`config.mk`:
```
export PLATFORM = asap7
export DESIGN_NAME = ad9958_ftw_sequencer
export DESIGN_NICKNAME = d
export VERILOG_FILES = /design/src/rtl/ad9958_ftw_sequencer.sv
export SDC_FILE = /design/constraint.sdc
export NUM_CORES = 1
export LEC_CHECK = 0
export BUFFER_PORTS_ARGS = -buffer_cell BUFx3_ASAP7_75t_R
export CAP_MARGIN = 20
export CORE_UTILIZATION = 55
export CORNER = TC
export CTS_BUF_LIST = BUFx8_ASAP7_75t_R BUFx16f_ASAP7_75t_R
export DETAILED_ROUTE_END_ITERATION = 6
export MAX_ROUTING_LAYER = M5
export PLACE_DENSITY = 0.77
export REMOVE_ABC_BUFFERS = 1
export SKIP_LAST_GASP = 1
export SLEW_MARGIN = 20
export SYNTH_ARGS = -nofsm -noshare
export SYNTH_HDL_FRONTEND = slang
export SYNTH_SLANG_ARGS = --single-unit
```
`constraint.sdc`:
```
# times in ps, capacitances in fF
create_clock -name Sync_clk -period 380 [get_ports Sync_clk]
set_input_delay 57 -clock Sync_clk [delete_from_list [all_inputs] [get_ports Sync_clk]]
set_output_delay 57 -clock Sync_clk [all_outputs]
set_load 2 [all_outputs]
```
`src/rtl/ad9958_ftw_sequencer.sv`:
```
// AD9958 serial-port sequencer: pulses MASTER_RESET after reset, then for each
// accepted FTW pair writes CSR/FTW frames for both channels and strobes IO_UPDATE.
module ad9958_ftw_sequencer #(
    parameter int CLK_DIV     = 2,
    parameter int CS_GAP      = 2,
    parameter int IOUP_CYCLES = 4,
    parameter int MRST_CYCLES = 16,
    parameter int MRST_WAIT   = 32
) (
    input  logic        Sync_clk,
    input  logic        reset,
    input  logic        req_valid,
    output logic        req_ready,
    input  logic [31:0] ftw0,
    input  logic [31:0] ftw1,
    output logic        busy,
    output logic        done,
    output logic        dds_mrst,
    output logic        spi_cs_n,
    output logic        spi_sclk,
    output logic        spi_sdio,
    output logic        io_update
);

    typedef enum logic [2:0] {
        ST_MRST, ST_MWAIT, ST_IDLE, ST_LOAD, ST_SHIFT, ST_GAP, ST_IOUP, ST_DONE
    } state_e;

    // Outputs are registered from the next state, so the first MRST cycle after
    // reset still shows dds_mrst low; leaving at count MRST_CYCLES keeps the pulse exact.
    localparam logic [15:0] MRST_LAST = 16'(MRST_CYCLES);
    localparam logic [15:0] WAIT_LAST = 16'(MRST_WAIT - 1);
    localparam logic [15:0] HALF_LAST = 16'(CLK_DIV - 1);
    localparam logic [15:0] GAP_LAST  = 16'(CS_GAP - 1);
    localparam logic [15:0] IOUP_LAST = 16'(IOUP_CYCLES - 1);

    state_e      state_q, state_d;
    logic [15:0] cnt_q, cnt_d;
    logic        sclk_hi_q, sclk_hi_d;
    logic [5:0]  bit_cnt_q, bit_cnt_d;
    logic [1:0]  frame_q, frame_d;
    logic [39:0] sreg_q, sreg_d;
    logic [31:0] ftw0_q, ftw0_d;
    logic [31:0] ftw1_q, ftw1_d;
    logic [39:0] frame_word;
    logic [5:0]  frame_bits;

    logic req_ready_q, req_ready_d;
    logic busy_q, busy_d;
    logic done_q, done_d;
    logic dds_mrst_q, dds_mrst_d;
    logic cs_n_q, cs_n_d;
    logic sclk_q, sclk_d;
    logic sdio_q, sdio_d;
    logic io_update_q, io_update_d;

    // NOTE: sequential state uses non-blocking assignments only, so every flop
    // samples the values computed before this edge regardless of block order.
    always_ff @(posedge Sync_clk) begin
        if (reset) begin
            state_q     <= ST_MRST;
            cnt_q       <= '0;
            sclk_hi_q   <= 1'b0;
            bit_cnt_q   <= '0;
            frame_q     <= '0;
            sreg_q      <= '0;
            ftw0_q      <= '0;
            ftw1_q      <= '0;
            req_ready_q <= 1'b0;
            busy_q      <= 1'b1;
            done_q      <= 1'b0;
            dds_mrst_q  <= 1'b0;
            cs_n_q      <= 1'b1;
            sclk_q      <= 1'b0;
            sdio_q      <= 1'b0;
            io_update_q <= 1'b0;
        end else begin
            state_q     <= state_d;
            cnt_q       <= cnt_d;
            sclk_hi_q   <= sclk_hi_d;
            bit_cnt_q   <= bit_cnt_d;
            frame_q     <= frame_d;
            sreg_q      <= sreg_d;
            ftw0_q      <= ftw0_d;
            ftw1_q      <= ftw1_d;
            req_ready_q <= req_ready_d;
            busy_q      <= busy_d;
            done_q      <= done_d;
            dds_mrst_q  <= dds_mrst_d;
            cs_n_q      <= cs_n_d;
            sclk_q      <= sclk_d;
            sdio_q      <= sdio_d;
            io_update_q <= io_update_d;
        end
    end

    // Frame contents, MSB-aligned in a 40-bit word: instruction byte then data.
    always_comb begin
        frame_word = 40'h0;
        frame_bits = 6'd16;
        case (frame_q)
            2'd0:    frame_word = {16'h0040, 24'h0};
            2'd1:    begin frame_word = {8'h04, ftw0_q}; frame_bits = 6'd40; end
            2'd2:    frame_word = {16'h0080, 24'h0};
            default: begin frame_word = {8'h04, ftw1_q}; frame_bits = 6'd40; end
        endcase
    end

    // NOTE: every signal gets a default before the case so no path leaves it
    // unassigned, which would otherwise infer a latch.
    always_comb begin
        state_d   = state_q;
        cnt_d     = cnt_q;
        sclk_hi_d = sclk_hi_q;
        bit_cnt_d = bit_cnt_q;
        frame_d   = frame_q;
        sreg_d    = sreg_q;
        ftw0_d    = ftw0_q;
        ftw1_d    = ftw1_q;
        case (state_q)
            ST_MRST: begin
                cnt_d = cnt_q + 16'd1;
                if (cnt_q == MRST_LAST) begin
                    state_d = ST_MWAIT;
                    cnt_d   = '0;
                end
            end
            ST_MWAIT: begin
                cnt_d = cnt_q + 16'd1;
                if (cnt_q == WAIT_LAST) begin
                    state_d = ST_IDLE;
                    cnt_d   = '0;
                end
            end
            ST_IDLE: begin
                if (req_valid && req_ready_q) begin
                    ftw0_d  = ftw0;
                    ftw1_d  = ftw1;
                    frame_d = 2'd0;
                    state_d = ST_LOAD;
                end
            end
            ST_LOAD: begin
                sreg_d    = frame_word;
                bit_cnt_d = frame_bits;
                cnt_d     = '0;
                sclk_hi_d = 1'b0;
                state_d   = ST_SHIFT;
            end
            ST_SHIFT: begin
                cnt_d = cnt_q + 16'd1;
                if (cnt_q == HALF_LAST) begin
                    cnt_d     = '0;
                    sclk_hi_d = ~sclk_hi_q;
                    // End of a high half: sclk falls and the next bit moves out together.
                    if (sclk_hi_q) begin
                        if (bit_cnt_q == 6'd1) begin
                            state_d = ST_GAP;
                        end else begin
                            sreg_d    = {sreg_q[38:0], 1'b0};
                            bit_cnt_d = bit_cnt_q - 6'd1;
                        end
                    end
                end
            end
            ST_GAP: begin
                cnt_d = cnt_q + 16'd1;
                if (cnt_q == GAP_LAST) begin
                    cnt_d = '0;
                    if (frame_q == 2'd3) begin
                        state_d = ST_IOUP;
                    end else begin
                        frame_d = frame_q + 2'd1;
                        state_d = ST_LOAD;
                    end
                end
            end
            ST_IOUP: begin
                cnt_d = cnt_q + 16'd1;
                if (cnt_q == IOUP_LAST) begin
                    cnt_d   = '0;
                    state_d = ST_DONE;
                end
            end
            ST_DONE:  state_d = ST_IDLE;
            default:  state_d = ST_MRST;
        endcase
    end

    always_comb begin
        req_ready_d = (state_d == ST_IDLE);
        busy_d      = (state_d != ST_IDLE);
        done_d      = (state_d == ST_DONE);
        dds_mrst_d  = (state_d == ST_MRST);
        cs_n_d      = (state_d != ST_SHIFT);
        sclk_d      = (state_d == ST_SHIFT) && sclk_hi_d;
        sdio_d      = (state_d == ST_SHIFT) && sreg_d[39];
        io_update_d = (state_d == ST_IOUP);
    end

    assign req_ready = req_ready_q;
    assign busy      = busy_q;
    assign done      = done_q;
    assign dds_mrst  = dds_mrst_q;
    assign spi_cs_n  = cs_n_q;
    assign spi_sclk  = sclk_q;
    assign spi_sdio  = sdio_q;
    assign io_update = io_update_q;

endmodule

```
==> run metrics, run 1 <==
RePlAce Congestion=0.6387; complex-gate fraction of the synthesized area=25.14%; Clock transition at path regs=about 13 ps; total track usage=11.66%; Final Setup Violations=38; warnings from Yosys=1; Die Ht=15.04 um; fin crit period=roughly 450 ps; post-synthesis cell count=679; DRC=0; DR WL/cell=1.901 um; largest family of logic cells by synthesized area=compound AO/OA/AOI/OAI gates; Via-to-Cell Ratio=7.281; Lkg Pwr=118.0 nW; post-synth cell types=35; Worst setup SP type=flop; clock sinks=140; CTS tree=built; Slew Viols, Final=29; post-synth top area share=43.64%; worst path required time=between 400 and 500 ps; PwrDens=between 9000 and 10000 nW/um2; final worst slack=-71.64 ps; cell with the most instances after synthesis=DFFHQNx1; Num CTS Buffers=17; Worst Max-Slew Pin Slew=332.7 ps; ordered cell list for the critical path=INVx2 > OR5x1 > BUFx24 > BUFx24 > OA211x2; root buffer cell=BUFx8; Via Count=6196; Synth area leaders=DFFHQNx1 44%, OA211x2 8.4%, NAND2x1 7.3%; first-pass GRT wire length=2695 um; Synth Flop Type=DFFHQNx1; final hold viol count=0; CP endpoint kind=flop; CORE AREA=between 150 and 200 um2; Ant. Diodes=0; DRT Pass-1 Iters=4; status=complete, but fails checks; maximum vdd drop=4.207 mV; Antenna Nets Post-Route=0; Simple-Gate Fraction of Synth Area=23.72%; initial drt markers=176; mapped cell area=93.55 um2; row cnt=48; clock skew=between 6 and 7 ps; WP data arrival=517 ps; Largest stage delay, worst path=112 ps; leading area contributor after synthesis=DFFHQNx1; Placed Instance Area=100.9 um2; largest net degree at the start of global routing=roughly 130; Post-synth top cells=140 x DFFHQNx1, 78 x NAND2x1, 67 x OA211x2, 56 x AND2x2, 45 x BUFx2; Max Cap Viol=0; fmax=between 2000 and 2500 MHz; share of layout cells above drive strength 1=a little under half; Max Buffers Root-to-Sink=2; crit path kind=flop to flop; failing checks=slew limit, setup timing; Post-Route WL=about 1600 um; Min-Delay Path Class=input pin to flop; setup_tns=-1288 ps; max_slew headroom=-3.984%; synthesized flop and latch total=140; area grow syn2layout=16.51%; post-synthesis sequential area ratio=43.64%; most frequent CP cell=BUFx24; Hold-fix buffers, CTS=0; number of H-tree levels=4; die width=approximately 15 um; vias in the first global route=about 6000; Crit-path slowest cell=OA211x2; RSZ-0062 raised after global routing=false; asr flop ratio synth=0%; worst-skew pair later-pin latency=78 ps; die area=roughly 230 um2; period utilisation layout=118.9%; I/O Buffers=74; Hold WS=10.09 ps; hpwl dp=1070 um; Worst Path Max Fanout=115; Starting Density=a little under three fifths; Syn Area/Cell=roughly 0.14 um2; Ports=75; Adder-Cell Fraction of Synth Area=0%; post-route cell area=109.0 um2; Final nets=811; total power=1.057 mW; GR Overflow Total=0; fin util=roughly 65%; xor/xnor share of the synthesized area=around 1.9%
-- per-stage QoR --
stage / std cells / worst slack (ps)
floorplan: 625 / -282.7
global placement: 816 / 45.71
detailed placement: 816 / 39.78
CTS: 846 / 33.98
global route: 851 / 12.70
finish: 851 / -71.64
-- placed cells by master, fill, tap and decap left out, types with 19 or more instances in the layout --
cell type	count
AND2x2	56
INVx1	25
BUFx3	97
OA211x2	67
AO21x1	44
OA21x2	42
DFFHQNx1	139
NOR2x1	39
NAND2x1	78
AND3x1	24
BUFx16f	19
OA22x2	30
-- layer usage --
metal | routed length, um | track usage [%] | vias up
M7 | 0 | - | -
M1 | - | - | 2510
M6 | 0 | - | 0
M4 | 86 | 2.401 | 58
M5 | 57 | 3.170 | 0
M2 | 676 | 20.39 | 3380
M3 | 796 | 17.77 | 248
-- power by group --
part	leakage [nW]	switching (mW)	internal [mW]	total, mW
Combinational	76.2	0.0178	0.0206	0.0385
Sequential	30.7	0.00145	0.443	0.444
Clock	11.2	0.187	0.387	0.574
Total	118	0.206	0.851	1.06
-- state kept, by name, indices dropped and copies added, names as in the netlist, 2 cells and up --
register and flops:
cnt_q 16, ftw1_q 32, sreg_q 40, bit_cnt_q 6, frame_q 2, state_q 3, ftw0_q 32
-- kinds of logic (layout without fill, tap and decap cells) --
family / count (synthesis) / count (layout)
compound gates: 208 / 208
xor+xnor: 11 / 11
buf+inv: 78 / 154
flops: 140 / 140
simple gates: 242 / 242
-- final timing paths --
kind / start / to / slack (ps) / cells after the start
worst max-delay path: state_q[0] / frame_q[1] / -72 / 5
worst min-delay path: ftw1[31] / ftw1_q[31] / 10 / 2
worst max register to register: state_q[0] / frame_q[1] / -72 / 5
worst min register to register: sreg_q[39] / sreg_q[39] / 63 / 2
-- what timing repair did --
action	4_1_cts	5_1_grt
setup endpoints to repair	0	47
endpoints found under the hold margin	0	0
setup buffers	0	4
gates resized for setup	0	1
-- critical path: cells and delay by family, from the launching register on --
family / cells / cell delay (ps)
compound gates: 1 / 112
buf+inv: 3 / 90
flops: 1 / 78
simple gates: 1 / 52
-- layout make-up --
cell class	instances	area [um2]
Clock inverter	6	0.3208
Tap cell	96	2.799
Clock buffer	24	6.969
Multi-Input combinational cell	461	47.47
Inverter	24	1.079
Fill cell	831	59.68
Sequential cell	140	40.84
Timing Repair Buffer	100	9.506
(Power assumes the default switching activity.)
==> run 2: changes to the inputs <==
BUFFER_PORTS_ARGS = -buffer_cell BUFx2_ASAP7_75t_R   (was -buffer_cell BUFx3_ASAP7_75t_R)
==> run 2 against run 1 <==
  * The flow now finishes without violations
  * Clock skew shrank 0.56 ps
  * Die area is the same
  * Count of clock-buffer cells in the layout shrank 3
  * Design area shrank 1.8%
  * Hold slack gained 0.83 ps
  * Sequential share of layout area grew 0.69 points
  * Fmax grew 30%
==> run metrics, run 2 (synthesis results as in run 1) <==
Hold WS=10.92 ps (was 10.09 ps); max_slew headroom=61.62% (was -3.984%); die width=15.04 um (unchanged); CP endpoint kind=flop (unchanged); Final Setup Violations=0 (was 38); Hold-fix buffers, CTS=0 (unchanged); final hold viol count=0 (unchanged); reg2reg setup slack=32 ps (was -72 ps); DRC=0 (unchanged); largest net degree at the start of global routing=75 (was 131); Worst setup SP type=flop (unchanged); Post-Route WL=1596 um (was 1618 um); Num CTS Buffers=17 (unchanged); Post-CTS Resized=0 (unchanged); Die Ht=15.04 um (unchanged); Worst Path Max Fanout=17 (was 115); Final nets=806 (was 811); Ports=75 (unchanged); worst reg-to-reg path cell count=7 (was 5); worst path required time=446 ps (was 445 ps); Max Buffers Root-to-Sink=2 (unchanged); FF-to-FF End=sreg_q[19] (was frame_q[1]); Worst Max-Slew Pin Slew=122.8 ps (was 332.7 ps); area grow syn2layout=14.35% (was 16.51%); Worst R2R Start=state_q[2] (was state_q[0]); RePlAce Congestion=0.6130 (was 0.6387); Via Count=6138 (was 6196); worst-skew pair later-pin latency=77 ps (was 78 ps); WHS Endpoint=ftw0_q[22] (was ftw1_q[31]); RSZ-0062 raised after global routing=false (unchanged); WP data arrival=414 ps (was 517 ps); hpwl dp=1075 um (was 1070 um); max reg flops=40 (unchanged); GR Overflow Total=0 (unchanged); I/O Buffers=74 (unchanged); Clock transition at path regs=13 ps (about the same); crit path kind=flop to flop (unchanged); fmax=2872 MHz (was 2214 MHz); period utilisation layout=91.62% (was 118.9%); Antenna Nets Post-Route=0 (unchanged); final non-filler cell total=848 (was 851); ordered cell list for the critical path=INVx1 > AND3x1 > AND5x2 > OR2x2 > BUFx6f > OA21x2 > NOR2x1 (was INVx2 > OR5x1 > BUFx24 > BUFx24 > OA211x2); share of layout cells above drive strength 1=45.88% (was 46.09%); Top reg by flops=sreg_q (unchanged); WP buf/inv=2 (was 3); CORE AREA=168.7 um2 (unchanged); total power=1.033 mW (was 1.057 mW); row cnt=48 (unchanged); Starting Density=55.46% (unchanged); fin util=63.43% (was 64.62%); DR WL/cell=1.882 um (was 1.901 um); die area=226.2 um2 (unchanged); root buffer cell=BUFx8 (unchanged); Via-to-Cell Ratio=7.238 (was 7.281); worst hold path startpoint=ftw0[22] (was ftw1[31]); commonest non-fill, non-tap cell in the layout=DFFHQNx1 (unchanged); vias in the first global route=6068 (was 5951); Crit-path slowest cell=DFFHQNx1 (was OA211x2); largest registers=sreg_q (40), ftw0_q (32), ftw1_q (32) (unchanged); setup bufs post-CTS=0 (unchanged); DRT Pass-1 Iters=4 (unchanged); Largest stage delay, worst path=82 ps (was 112 ps); status=completed (was complete, but fails checks); number of H-tree levels=4 (unchanged); CTS tree=built (unchanged); clock sinks=140 (unchanged); total track usage=11.55% (was 11.66%); PwrDens=9655 nW/um2 (was 9695 nW/um2); Post-Place Cells=816 (unchanged); Hold Crit Depth=2 (unchanged); Max Cap Viol=0 (unchanged); fin crit period=348.2 ps (was 451.6 ps); Lkg Pwr=112.8 nW (was 118.0 nW); Ant. Diodes=0 (unchanged); clock skew=5.783 ps (was 6.341 ps); Stages on worst setup path=7 (was 5); crit-path leading delay family=simple AND/OR/NAND/NOR gates (was compound AO/OA/AOI/OAI gates); Slew Viols, Final=0 (was 29); first-pass GRT wire length=2690 um (was 2695 um); commonest non-fill, non-tap cells in the layout=140 x DFFHQNx1, 78 x NAND2x1, 74 x BUFx2, 67 x OA211x2, 56 x AND2x2 (was 139 x DFFHQNx1, 97 x BUFx3, 78 x NAND2x1, 67 x OA211x2, 56 x AND2x2); maximum vdd drop=4.011 mV (was 4.207 mV); Min-Delay Path Class=input pin to flop (unchanged); initial drt markers=177 (was 176)
==> run 2: changes by cell type in the layout (fill, tap and decap cells not counted), sizes merged <==
cell | before | now
BUF | 124 | 116
INV | 30 | 35
==> run 2: cell type report <==
class | instances | area [um2]
well taps | 96 | 2.799
clock inverters | 11 | 0.7436
clock buffers | 21 | 6.299
multi-input cells | 461 | 47.47
inverters | 24 | 1.079
flip-flops and latches | 140 | 40.82
fillers | 823 | 61.69
repair buffers | 95 | 7.757
==> run 2: worst max-delay path by stage <==
stage | from | to
4_1_cts | state_q[2] | sreg_q[34]
2_1_floorplan | state_q[2] | frame_q[1]
5_1_grt | state_q[2] | sreg_q[19]
3_3_place_gp | state_q[2] | bit_cnt_q[4]
3_5_place_dp | state_q[0] | sreg_q[11]
6_report | state_q[2] | sreg_q[19]
==> run 2: routing by layer <==
| metal | up-vias | global-route usage (%) | wire length, um |
|---|---|---|---|
| M1 | 2502 | - | - |
| M2 | 3287 | 20.02 | 641 |
| M3 | 282 | 17.67 | 786 |
| M4 | 67 | 2.227 | 107 |
| M5 | 0 | 3.424 | 61 |
| M6 | 0 | - | 0 |
| M7 | - | - | 0 |
==> run 2: report_power, final <==
group | leakage [nW] | internal, mW | switching, mW | total, mW
Clock | 10.7 | 0.358 | 0.197 | 0.556
Combinational | 71.5 | 0.0160 | 0.0166 | 0.0327
Sequential | 30.6 | 0.442 | 0.00221 | 0.444
==> run 2: metrics by stage <==
step           instance area (um2)  TNS (ps)  setup WS (ps)
3_5_place_dp                 99.93         0          42.33
2_1_floorplan                89.36    -17874         -282.7
5_1_grt                      107.0         0          21.85
6_report                     107.0         0          31.84
3_3_place_gp                 99.93         0          45.56
4_1_cts                      107.0         0          35.59
==> run 3: changes to the inputs <==
clock period = 383 ps   (was 380 ps; I/O delays follow)
==> run 3 against run 2 <==
  * Critical path depth is the same
  * Count of clock-buffer cells in the layout grew 2
  * Global-route usage grew 0.053 points
  * First-iteration DRC count grew 11%
  * Via count is essentially flat
  * Largest cell class unchanged
  * Register-to-register slack gained 4 ps
  * Total power shrank 0.99%
  * Sequential power shrank 0.9%
  * Final cell count is the same
  * Combinational power grew 4%
  * Worst setup slack gained 4.2 ps
==> run metrics, run 3 (synthesis results as in run 1) <==
status=completed (unchanged); GRT Max-Usage Layer=M2 (unchanged); worst hold path startpoint=ftw1[3] (was ftw0[22]); Crit-path slowest cell=DFFHQNx1 (unchanged); worst-skew pair later-pin latency=83 ps (was 77 ps); Critical Path Source=cnt_q[0] (was state_q[2]); Hold WS=8.761 ps (was 10.92 ps); commonest non-fill, non-tap cell in the layout=DFFHQNx1 (unchanged); ordered cell list for the critical path=INVx1 > AND4x1 > AND5x2 > OR2x2 > BUFx6f > OA21x2 > NOR2x1 (was INVx1 > AND3x1 > AND5x2 > OR2x2 > BUFx6f > OA21x2 > NOR2x1); max reg flops=40 (unchanged); period utilisation layout=90.58% (was 91.62%); Largest stage delay, worst path=70 ps (was 82 ps); Ant. Diodes=0 (unchanged); multi-input logic area=47.47 um2 (unchanged); setup bufs post-CTS=0 (unchanged); area grow syn2layout=14.39% (was 14.35%); RePlAce Congestion=0.6222 (was 0.6130); reg2reg setup slack=36 ps (was 32 ps); maximum vdd drop=3.752 mV (was 4.011 mV); Routed M2 length=650 um (was 641 um); final hold viol count=0 (unchanged); CP endpoint kind=flop (unchanged); DRC=0 (unchanged); fillers=832 (was 823); vias in the first global route=6064 (was 6068); CTS tree=built (unchanged); worst reg-to-reg path cell count=7 (unchanged); Die Ht=15.04 um (unchanged); Min-Delay Path Class=input pin to flop (unchanged); largest registers=sreg_q (40), ftw0_q (32), ftw1_q (32) (unchanged); Antenna Nets Post-Route=0 (unchanged); Max Buffers Root-to-Sink=2 (unchanged); M2 Usage GRT=19.94% (was 20.02%); M3 Usage GRT=17.95% (was 17.67%); Final nets=807 (was 806); worst path required time=447 ps (was 446 ps); RSZ-0062 raised after global routing=false (unchanged); Worst setup SP type=flop (unchanged); total track usage=11.61% (was 11.55%); Top reg by flops=sreg_q (unchanged); Hold-fix buffers, CTS=0 (unchanged); Post-Route WL=1612 um (was 1596 um); clock sinks=140 (unchanged); root buffer cell=BUFx8 (unchanged); Num CTS Buffers=17 (unchanged); Max Cap Viol=0 (unchanged); commonest non-fill, non-tap cells in the layout=140 x DFFHQNx1, 78 x NAND2x1, 74 x BUFx2, 67 x OA211x2, 56 x AND2x2 (unchanged); Worst R2R Start=cnt_q[0] (was state_q[2]); length of routed M3 wiring=796 um (was 786 um); GRT M4 Usage=2.436% (was 2.227%); Via Count=6133 (was 6138); number of H-tree levels=4 (unchanged); largest net degree at the start of global routing=75 (unchanged); WP data arrival=411 ps (was 414 ps); clock skew=12.64 ps (was 5.783 ps); WL M4=106 um (was 107 um); Post-CTS Resized=0 (unchanged); Lkg Pwr=112.8 nW (about the same); Worst Path Max Fanout=17 (unchanged); PwrDens=9556 nW/um2 (was 9655 nW/um2); Worst Max-Slew Pin Slew=141.4 ps (was 122.8 ps); max_slew headroom=55.82% (was 61.62%); crit path kind=flop to flop (unchanged); Final Setup Violations=0 (unchanged); Ports=75 (unchanged); share of layout cells above drive strength 1=45.61% (was 45.88%); die width=15.04 um (unchanged); fin crit period=346.9 ps (was 348.2 ps); DR WL/cell=1.901 um (was 1.882 um); Clock transition at path regs=12 ps (was 13 ps); total power=1.023 mW (was 1.033 mW); GR Overflow Total=0 (unchanged); DRT Pass-1 Iters=4 (unchanged); row cnt=48 (unchanged); first-pass GRT wire length=2712 um (was 2690 um); Sequential Area=40.82 um2 (unchanged); die area=226.2 um2 (unchanged); hpwl dp=1077 um (was 1075 um); Starting Density=55.46% (unchanged); Via-to-Cell Ratio=7.232 (was 7.238); I/O Buffers=74 (unchanged); fmax=2882 MHz (was 2872 MHz); initial drt markers=197 (was 177); Slew Viols, Final=0 (unchanged); Hold Crit Depth=2 (unchanged); CORE AREA=168.7 um2 (unchanged)
run 3: cell count changes in the layout (fill, tap and decap cells not counted):
| cell | previous run | this run |
|---|---|---|
| INVx2 | 6 | 3 |
| BUFx16f | 18 | 17 |
| BUFx8 | 3 | 6 |
| INVx1 | 24 | 26 |
| BUFx3 | 17 | 18 |
| INVx3 | 3 | 2 |
| INVx5 | 2 | 1 |
run 3: report_power, final:
group,switching (mW),leakage [nW],internal (mW)
clock network,0.188,10.6,0.360
registers,0.00147,30.6,0.439
logic,0.0176,71.6,0.0164
run 3: final timing paths:
| path | end |
|---|---|
| max | sreg_q[29] |
| min | ftw1_q[3] |
| max reg2reg | sreg_q[29] |
| min reg2reg | sreg_q[39] |
run 3: worst max-delay path, delay by kind of cell, from the launching register on:
| family | cells | cell delay (ps) |
|---|---|---|
| buffers and inverters | 2 | 69 |
| flip-flops | 1 | 70 |
| AND/OR/NAND/NOR | 4 | 162 |
| AO/OA/AOI/OAI | 1 | 26 |
run 3: routing by layer:
layer | share of wire, % | up-vias
M7 | 0 | -
M4 | 6.6 | 61
M6 | 0 | 0
M3 | 49 | 285
M2 | 40 | 3284
M5 | 3.6 | 0
M1 | - | 2503
run 3: area by class of cell:
cell class | count | share of cell area [%]
Clock buffer | 23 | 6.077
Clock inverter | 8 | 0.4497
Inverter | 24 | 1.008
Multi-Input combinational cell | 461 | 44.37
Sequential cell | 140 | 38.15
Tap cell | 96 | 2.616
Timing Repair Buffer | 96 | 7.331
run 3: stage by stage:
step                      area [um2]  setup WS [ps]  util [%]  std cells  setup TNS, ps
after floorplan                89.36         -279.7         -        625         -17574
after global placement         100.0          46.38     59.30        817              0
after detailed placement       100.0          41.67     59.30        817              0
after CTS                      107.0          42.05     63.44        848              0
after global routing           107.0          29.14     63.44        848              0
final                          107.0          36.07     63.44        848              0
